File: src/rtl/map_pkg.sv
// map_pkg: shared map geometry, coordinate widths, FSM states and tile address helpers
package map_pkg;

   localparam int TILE_SHIFT  = 3;
   localparam int MAP_W_TILES = 80;
   localparam int MAP_H_TILES = 60;
   localparam int ADDR_W      = 13;
   localparam int X_W         = 10;
   localparam int Y_W         = 9;

   typedef enum logic [1:0] {IDLE, READ, DATA, RESP} state_t;

   // True when the pixel falls on a tile inside the map
   function automatic logic tile_in_range(input logic [X_W-1:0] x, input logic [Y_W-1:0] y);
      return (int'(x >> TILE_SHIFT) < MAP_W_TILES) && (int'(y >> TILE_SHIFT) < MAP_H_TILES);
   endfunction

   // Row-major tile index; only meaningful for in-range coordinates
   function automatic logic [ADDR_W-1:0] tile_addr(input logic [X_W-1:0] x, input logic [Y_W-1:0] y);
      return ADDR_W'(int'(y >> TILE_SHIFT) * MAP_W_TILES + int'(x >> TILE_SHIFT));
   endfunction

endpackage

File: src/rtl/map_rr_arbiter.sv
// map_rr_arbiter: combinational round-robin pick starting one past the last grant
module map_rr_arbiter #(
   parameter int N_REQ = 4,
   parameter int IDX_W = $clog2(N_REQ)
) (
   input  logic [N_REQ-1:0] i_req,
   input  logic [IDX_W-1:0] i_last,
   output logic [N_REQ-1:0] o_grant,
   output logic [IDX_W-1:0] o_idx,
   output logic             o_any
);

   logic [IDX_W-1:0] w_j;

   // Walk from farthest to nearest candidate so the nearest set bit after i_last wins
   always_comb begin
      o_grant = '0;
      o_idx   = i_last;
      o_any   = |i_req;
      w_j     = '0;
      for (int k = N_REQ; k >= 1; k--) begin
         w_j = IDX_W'((int'(i_last) + k) % N_REQ);
         if (i_req[w_j]) begin
            o_grant      = '0;
            o_grant[w_j] = 1'b1;
            o_idx        = w_j;
         end
      end
   end

endmodule

File: src/rtl/map_query_server.sv
// map_query_server: arbitrates mover wall queries, reads the tile ROM and returns isWall
module map_query_server
   import map_pkg::*;
#(
   parameter int N_REQ = 4
) (
   input  logic               clk,
   input  logic               rst_n,
   input  logic [N_REQ-1:0]   req_valid,
   input  logic [N_REQ*X_W-1:0] req_x,
   input  logic [N_REQ*Y_W-1:0] req_y,
   output logic [N_REQ-1:0]   rsp_valid,
   output logic               rsp_wall,
   output logic               rom_en,
   output logic [ADDR_W-1:0]  rom_addr,
   input  logic               rom_data
);

   localparam int IDX_W = $clog2(N_REQ);

   state_t              r_state, w_state;
   logic [IDX_W-1:0]    r_last, w_last;
   logic [N_REQ-1:0]    r_sel, w_sel;
   logic                r_wall, w_wall;
   logic [N_REQ-1:0]    r_rsp_valid, w_rsp_valid;
   logic                r_rsp_wall, w_rsp_wall;
   logic                r_rom_en, w_rom_en;
   logic [ADDR_W-1:0]   r_rom_addr, w_rom_addr;

   logic [N_REQ-1:0]    w_req, w_grant;
   logic [IDX_W-1:0]    w_idx;
   logic                w_any;
   logic [X_W-1:0]      w_x;
   logic [Y_W-1:0]      w_y;

   // The requester just answered is still asserting req_valid during its pulse; hide it
   assign w_req = req_valid & ~r_rsp_valid;

   map_rr_arbiter #(.N_REQ(N_REQ)) u_arb (
      .i_req   (w_req),
      .i_last  (r_last),
      .o_grant (w_grant),
      .o_idx   (w_idx),
      .o_any   (w_any)
   );

   assign w_x = req_x[X_W*w_idx +: X_W];
   assign w_y = req_y[Y_W*w_idx +: Y_W];

   assign rsp_valid = r_rsp_valid;
   assign rsp_wall  = r_rsp_wall;
   assign rom_en    = r_rom_en;
   assign rom_addr  = r_rom_addr;

   // State and registered outputs
   always_ff @(posedge clk or negedge rst_n) begin
      if (!rst_n) begin
         r_state     <= IDLE;
         r_last      <= IDX_W'(N_REQ - 1);
         r_sel       <= '0;
         r_wall      <= 1'b0;
         r_rsp_valid <= '0;
         r_rsp_wall  <= 1'b0;
         r_rom_en    <= 1'b0;
         r_rom_addr  <= '0;
      end else begin
         r_state     <= w_state;
         r_last      <= w_last;
         r_sel       <= w_sel;
         r_wall      <= w_wall;
         r_rsp_valid <= w_rsp_valid;
         r_rsp_wall  <= w_rsp_wall;
         r_rom_en    <= w_rom_en;
         r_rom_addr  <= w_rom_addr;
      end
   end

   // Next state; out-of-map queries skip the ROM and report a wall
   always_comb begin
      w_state     = r_state;
      w_last      = r_last;
      w_sel       = r_sel;
      w_wall      = r_wall;
      w_rsp_valid = '0;
      w_rsp_wall  = 1'b0;
      w_rom_en    = 1'b0;
      w_rom_addr  = r_rom_addr;
      case (r_state)
         IDLE: if (w_any) begin
            w_last = w_idx;
            w_sel  = w_grant;
            if (tile_in_range(w_x, w_y)) begin
               w_state    = READ;
               w_rom_en   = 1'b1;
               w_rom_addr = tile_addr(w_x, w_y);
            end else begin
               w_state = RESP;
               w_wall  = 1'b1;
            end
         end
         READ: w_state = DATA;
         DATA: begin
            w_wall  = rom_data;
            w_state = RESP;
         end
         RESP: begin
            w_rsp_valid = r_sel;
            w_rsp_wall  = r_wall;
            w_state     = IDLE;
         end
         default: w_state = IDLE;
      endcase
   end

endmodule

File: config.mk
export PLATFORM = ihp-sg13g2
export DESIGN_NAME = map_query_server
export DESIGN_NICKNAME = d
export VERILOG_FILES = /design/src/rtl/map_pkg.sv /design/src/rtl/map_rr_arbiter.sv /design/src/rtl/map_query_server.sv
export SDC_FILE = /design/constraint.sdc
export NUM_CORES = 1
export LEC_CHECK = 0
export ABC_CLOCK_PERIOD_IN_PS = 2500
export BUFFER_PORTS_ARGS = -buffer_cell sg13g2_buf_2
export CAP_MARGIN = 20
export CORE_ASPECT_RATIO = 1.4
export CORE_MARGIN = 20
export CORE_UTILIZATION = 52
export CTS_BUF_LIST = sg13g2_buf_8
export CTS_CLUSTER_SIZE = 7
export DETAILED_ROUTE_END_ITERATION = 7
export GPL_ROUTABILITY_DRIVEN = 0
export PLACE_DENSITY = 0.84
export SYNTH_ARGS = -nofsm -noshare
export SYNTH_HDL_FRONTEND = slang
export SYNTH_SLANG_ARGS = --single-unit
File: constraint.sdc
create_clock -name clk -period 2.5 [get_ports clk]
set_input_delay 0.25 -clock clk [delete_from_list [all_inputs] [get_ports clk]]
set_output_delay 0.25 -clock clk [all_outputs]
set_load 0.01 [all_outputs]
Word-level counts from Yosys, hierarchy flattened
Cells that the tools add are included.
Operators by class
  $mul: 3
  equal/unequal tests: 5
  $lt $le $gt $ge: 10
  shift operators: 2
  bitwise operators: 2
  add/sub/neg operators: 5
  muxes and demuxes: 35
  reduce and logical (&&, ||, !) cells: 11
Operator list (number)
  40-bit by 7-bit indexed part select with 10-bit output: 1
  36-bit by 7-bit indexed part select with 9-bit output: 1
  4-bit two-way mux: 5
  1-bit two-way mux: 14
  13-bit by 7-bit adder with 13-bit output: 1
  2-bit by 3-bit < comparator with 1-bit output (second input constant): 4
  2-bit two-way mux: 6
  6-bit by 3-bit multiplier with 9-bit output (second input constant): 1
  1-bit binary-select mux with 2-bit select: 4
  1-bit demux with 2-bit select: 4
  2-bit by 1-bit greater-or-equal comparator with 1-bit output (second input constant): 4
  2-bit one-hot mux with 4 select lines: 1
  7-bit < comparator (second input constant): 1
  6-bit < comparator (second input constant): 1
  4-bit by 2-bit multiplier with 6-bit output (first input constant): 1
  3-bit AND reduction: 2
  1-bit logical AND: 5
  3-bit by 2-bit multiplier with 5-bit output (first input constant): 1
  2-bit by 1-bit adder with 2-bit output (second input constant): 2
  2-bit adder (second input constant): 2
  4-bit bitwise AND: 1
  2-bit == test (second input constant): 2
  4-bit NOT: 1
  4-bit OR reduction: 1
  7 further kinds: 7
Word-level totals
  flip-flop bits (word level): 28

Depth between registers and ports, before layout
  depth after elaboration: 15
  depth in mapped cells: 14
  depth with buffers taken out: 11

Hierarchy
Synthesis repeated with hierarchy kept, for this count alone.
Unflattened totals
  cells, all modules: 249
  area, all modules: 3998.7 sq um
Modules (own cells, without submodules)
  map_query_server: times used 1, seq. area each 1371.7 sq um, area each 3630.5 sq um, cells each 212
  map_rr_arbiter: times used 1, seq. area each 0.0 sq um, area each 368.2 sq um, cells each 37

Least setup slack after synthesis
Ideal clock, no wire load.
  path kind: input to register
  start: in req_valid[1]
  end: reg r_rom_addr[8] (netlist: rom_addr[8])
  library setup time: 119 ps
  path slack: 571 ps
  data arrival time: 1810 ps
  stages on the path: 14
  cell sequence: nor2b_2 nand3_1 o21ai_1 o21ai_1 buf_4 mux4_1 buf_4 mux2_1 a221oi_1 buf_2 mux2_1 o21ai_1 nor4_1 a21o_1
Between the ends
  cells in the longest elaborated chain, start to end: 12
RTL lines
  from (decl): line map_query_server.sv:9  | input logic [N_REQ-1:0] req_valid,
  4-bit bitwise AND (*): line map_query_server.sv:37  | assign w_req = req_valid & ~r_rsp_valid;
  branches (longest 11 deep; another with 13-bit by 7-bit adder with 13-bit output)
  to (signal assigned): line map_query_server.sv:74  | r_rom_addr <= w_rom_addr;
  to (decl): line map_query_server.sv:28  | logic [ADDR_W-1:0] r_rom_addr, w_rom_addr;
Every way passes the cells marked *. The select of a mux whose other input is x is not followed.
A chain may end at the register's enable or synchronous reset.

Worst setup path in the final report
  start: reg r_last[1]
  end: reg r_rom_addr[11] (netlist: rom_addr[11])
Between the ends
  cells in the longest elaborated chain, start to end: 12
RTL lines
  from (decl): line map_query_server.sv:22  | logic [IDX_W-1:0] r_last, w_last;
  from (signal assigned): line map_query_server.sv:59  | r_last <= IDX_W'(N_REQ - 1);
  from (signal assigned): line map_query_server.sv:68  | r_last <= w_last;
  2-bit by 1-bit adder with 2-bit output: line map_rr_arbiter.sv:22  | w_j = IDX_W'((int'(i_last) + k) % N_REQ);
  1-bit binary-select mux with 2-bit select: line map_rr_arbiter.sv:23  | if (i_req[w_j]) begin
  1-bit two-way mux (implied by the code): line map_rr_arbiter.sv:23
  2-bit two-way mux (3 in a row): line map_rr_arbiter.sv:23
  2-bit two-way mux (*): line map_rr_arbiter.sv:23
  branches (longest 5 deep; another with 13-bit by 7-bit adder with 13-bit output)
Marked as above.

==> impl_metrics.toml <==
[run_status]
outcome = "finished, final reports clean"

[timing]
drv_fanout = 0
fin_crit_ps = 2245
skew_ps = 0.9559
fin_crit_sh = 0.8980
finalSetupViolCount = 0
relSlewSlack = 0.8831
rsz0062_at_grt = "false"
worstMarginPinSlew_ps = 293.0
drv_slew = 0
max_freq_mhz = 445.4
hold_viol = 0
fin_setup_tns_ps = 0

[worst_setup_path]
timing.rr.start = "r_last[1]$_DFFE_PN1P_"
path_cells = "inv_1 -> nand3_1 -> nand3_1 -> a21oi_2 -> buf_1 -> mux4_1 -> buf_1 -> nand3_1 -> o21ai_1 -> a22oi_1 -> nor4_1 -> xor2_1 -> o21ai_1"
crit_path_top_delay_cell = "dfrbpq_1"
cp_max_fo = 8
crit_top_cell = "nand3_1"
cp.arrival_ps = 2270
cpPeakStageDelay_ps = 250
end_kind = "flop"
critPathLaunchType = "flop"
crit_family = "buffers and inverters"
critical_path_buf_inv_count = 3
startpoint = "r_last[1]$_DFFE_PN1P_"
critPathRequiredTime_ps = 2520
path_class = "reg2reg"

[hold_path]
hold_path_class = "reg2reg"
hp-start = "r_sel[0]$_DFFE_PN0P_"

[route]
drt_iter0_markers = 174
via_per_inst = 6.063
vias = 2104
first_pass_iters = 5
route.detailed.drc = 0
wirelength_mm = 8.630
wl_per_cell_um = 24.87
ant_nets = 0

[synthesis]
ys_seq_elements = 28
yosys.area_share.simple = 0.1994
synth_area_per_cell_um2 = 15.89
ys_types = 31
syn-num-nets = 339
synth_compound_area_frac = 0.1422
synth_mux_area_frac = 0.1945
synth_comb_area_leader = "simple AND/OR/NAND/NOR gates"
synthXorXnorAreaFrac = 0.04996
synth_cells = 256
syn_area_um2 = 4068
ys_seq_area_frac = 0.3372
ys.warnings.count = 1

[die]
chipHeight_um = 144.7
n_tap_cell = 0
initial_utilization = 0.5563
num_rows = 26
die_x_um = 114.8
dieArea_um2 = 16600
io_pins = 102
fp.coreArea_um2 = 7312

[clock_network]
cts_max_level = 2
insertion_delay_ps = 150
postCtsSetupRepairBufs = 0
numCtsBuffers = 5
clkTransAtPathRegs_ps = 30
cts.sinks = 28
cts-hold-fix-buffers = 0
root_buffer = "buf_8"
clk_path_buf_depth = 2
ctsResizeCount = 0
cts_tree = "done"

[global_routing]
grt_pass1_vias = 2087
grt_max_degree = 9
grt_usage = 0.07264
antenna_found_initial = 0
grt_first_pass_wirelength_mm = 13.44
overflow = 0

[cells_and_area]
fin_util = 0.6705
stdcell_count = 347
final_cell_mix = "buf_2 (79), o21ai_1 (29), dfrbpq_1 (28), nand2_1 (24), buf_1 (24)"
final_common_cell = "buf_2"
area_delta_synth_final_pct = 20.52
nets = 432
n_antenna_cell = 0
drive_gt1_frac = 0.2507
fillers = 377

[placement]
dp_cells = 342
port_buffers = 77
dp_hpwl_mm = 7.348

[job]
maxCapViolations = 0
flip-flops by register name, indices dropped and copies added, names as in the netlist:
name,flops
r_sel,4
rom_addr,13
rom_en,1
rsp_valid,4
rsp_wall,1
r_wall,1
r_last,2
r_state,2
cell type report:
class	instances	area [um2]	area share
multi-input combinational	189	2384	0.4863
timing repair buffer	104	914.5	0.1865
clock buffer	5	117.9	0.02406
sequential	28	1372	0.2798
inverter	21	114.3	0.02332
Yosys cell counts:
library cell / n / area share
o21ai_1: 29 / 0.065
dfrbpq_1: 28 / 0.34
nand2_1: 24 / 0.043
inv_1: 21 / 0.028
mux4_1: 16 / 0.15
nor2_1: 15 / 0.027
and2_1: 12 / 0.027
mux2_1: 10 / 0.045
nand3_1: 10 / 0.022
a21oi_1: 9 / 0.020
nand2b_1: 9 / 0.020
xnor2_1: 9 / 0.032
a221oi_1: 7 / 0.025
buf_2: 7 / 0.016
buf_1: 6 / 0.011
a21o_1: 5 / 0.016
a22oi_1: 5 / 0.013
nor2b_1: 5 / 0.011
or2_1: 5 / 0.011
xor2_1: 5 / 0.018
buf_4: 3 / 0.011
nand3b_1: 3 / 0.0094
nor4_1: 3 / 0.0080
buf_8: 2 / 0.012
or3_1: 2 / 0.0062
a21oi_2: 1 / 0.0036
and3_1: 1 / 0.0031
nand4_1: 1 / 0.0027
nor2b_2: 1 / 0.0031
nor3_1: 1 / 0.0022
or4_1: 1 / 0.0036
final timing paths:
check	depth (start not counted)	slack [ps]	endpoint
max in group asynchronous	2	1860	rom_addr[9]$_DFFE_PN0P_
hold / removal	1	270	rsp_valid[0]$_DFF_PN0_
setup reg to reg	13	250	rom_addr[11]$_DFFE_PN0P_
min in group asynchronous	1	340	r_last[0]$_DFFE_PN1P_
hold reg to reg	1	270	rsp_valid[0]$_DFF_PN0_
setup / recovery	13	250	rom_addr[11]$_DFFE_PN0P_
metal layers:
layer / vias to the layer above / wire (um) / GRT usage
Metal1: 1121 / - / -
Metal5: - / 0 / 0
Metal4: 0 / 355 / 0.002210
Metal2: 922 / 5087 / 0.2025
Metal3: 61 / 3187 / 0.09602
kinds of logic (layout without fill, tap and decap cells):
kind of cell	Yosys count	in the layout
simple gates	93	93
xor+xnor	14	14
flops	28	28
buf+inv	39	130
mux	26	26
compound gates	56	56
worst register-to-register path, delay by kind of cell, from the launching register on:
kind	cells	stage delay, ps
flip-flops	1	250
XOR/XNOR	1	150
buffers and inverters	3	520
AO/OA/AOI/OAI	4	470
multiplexers	1	240
AND/OR/NAND/NOR	4	500
metrics by stage:
| stage | instance area [um2] | worst slack, ps | hold slack (ps) |
|---|---|---|---|
| after floorplan | 4068 | 571.2 | 254.1 |
| after global placement | 4785 | 248.9 | 257.2 |
| after detailed placement | 4785 | 160.8 | 259.9 |
| after CTS | 4903 | 274.2 | 268.2 |
| after global routing | 4903 | 12.50 | 268.3 |
| final | 4903 | 255.0 | 266.3 |
Power is left out: the tool's default activity adds up to more than one toggle a clock period on the data nets, which glitch-free logic cannot reach.
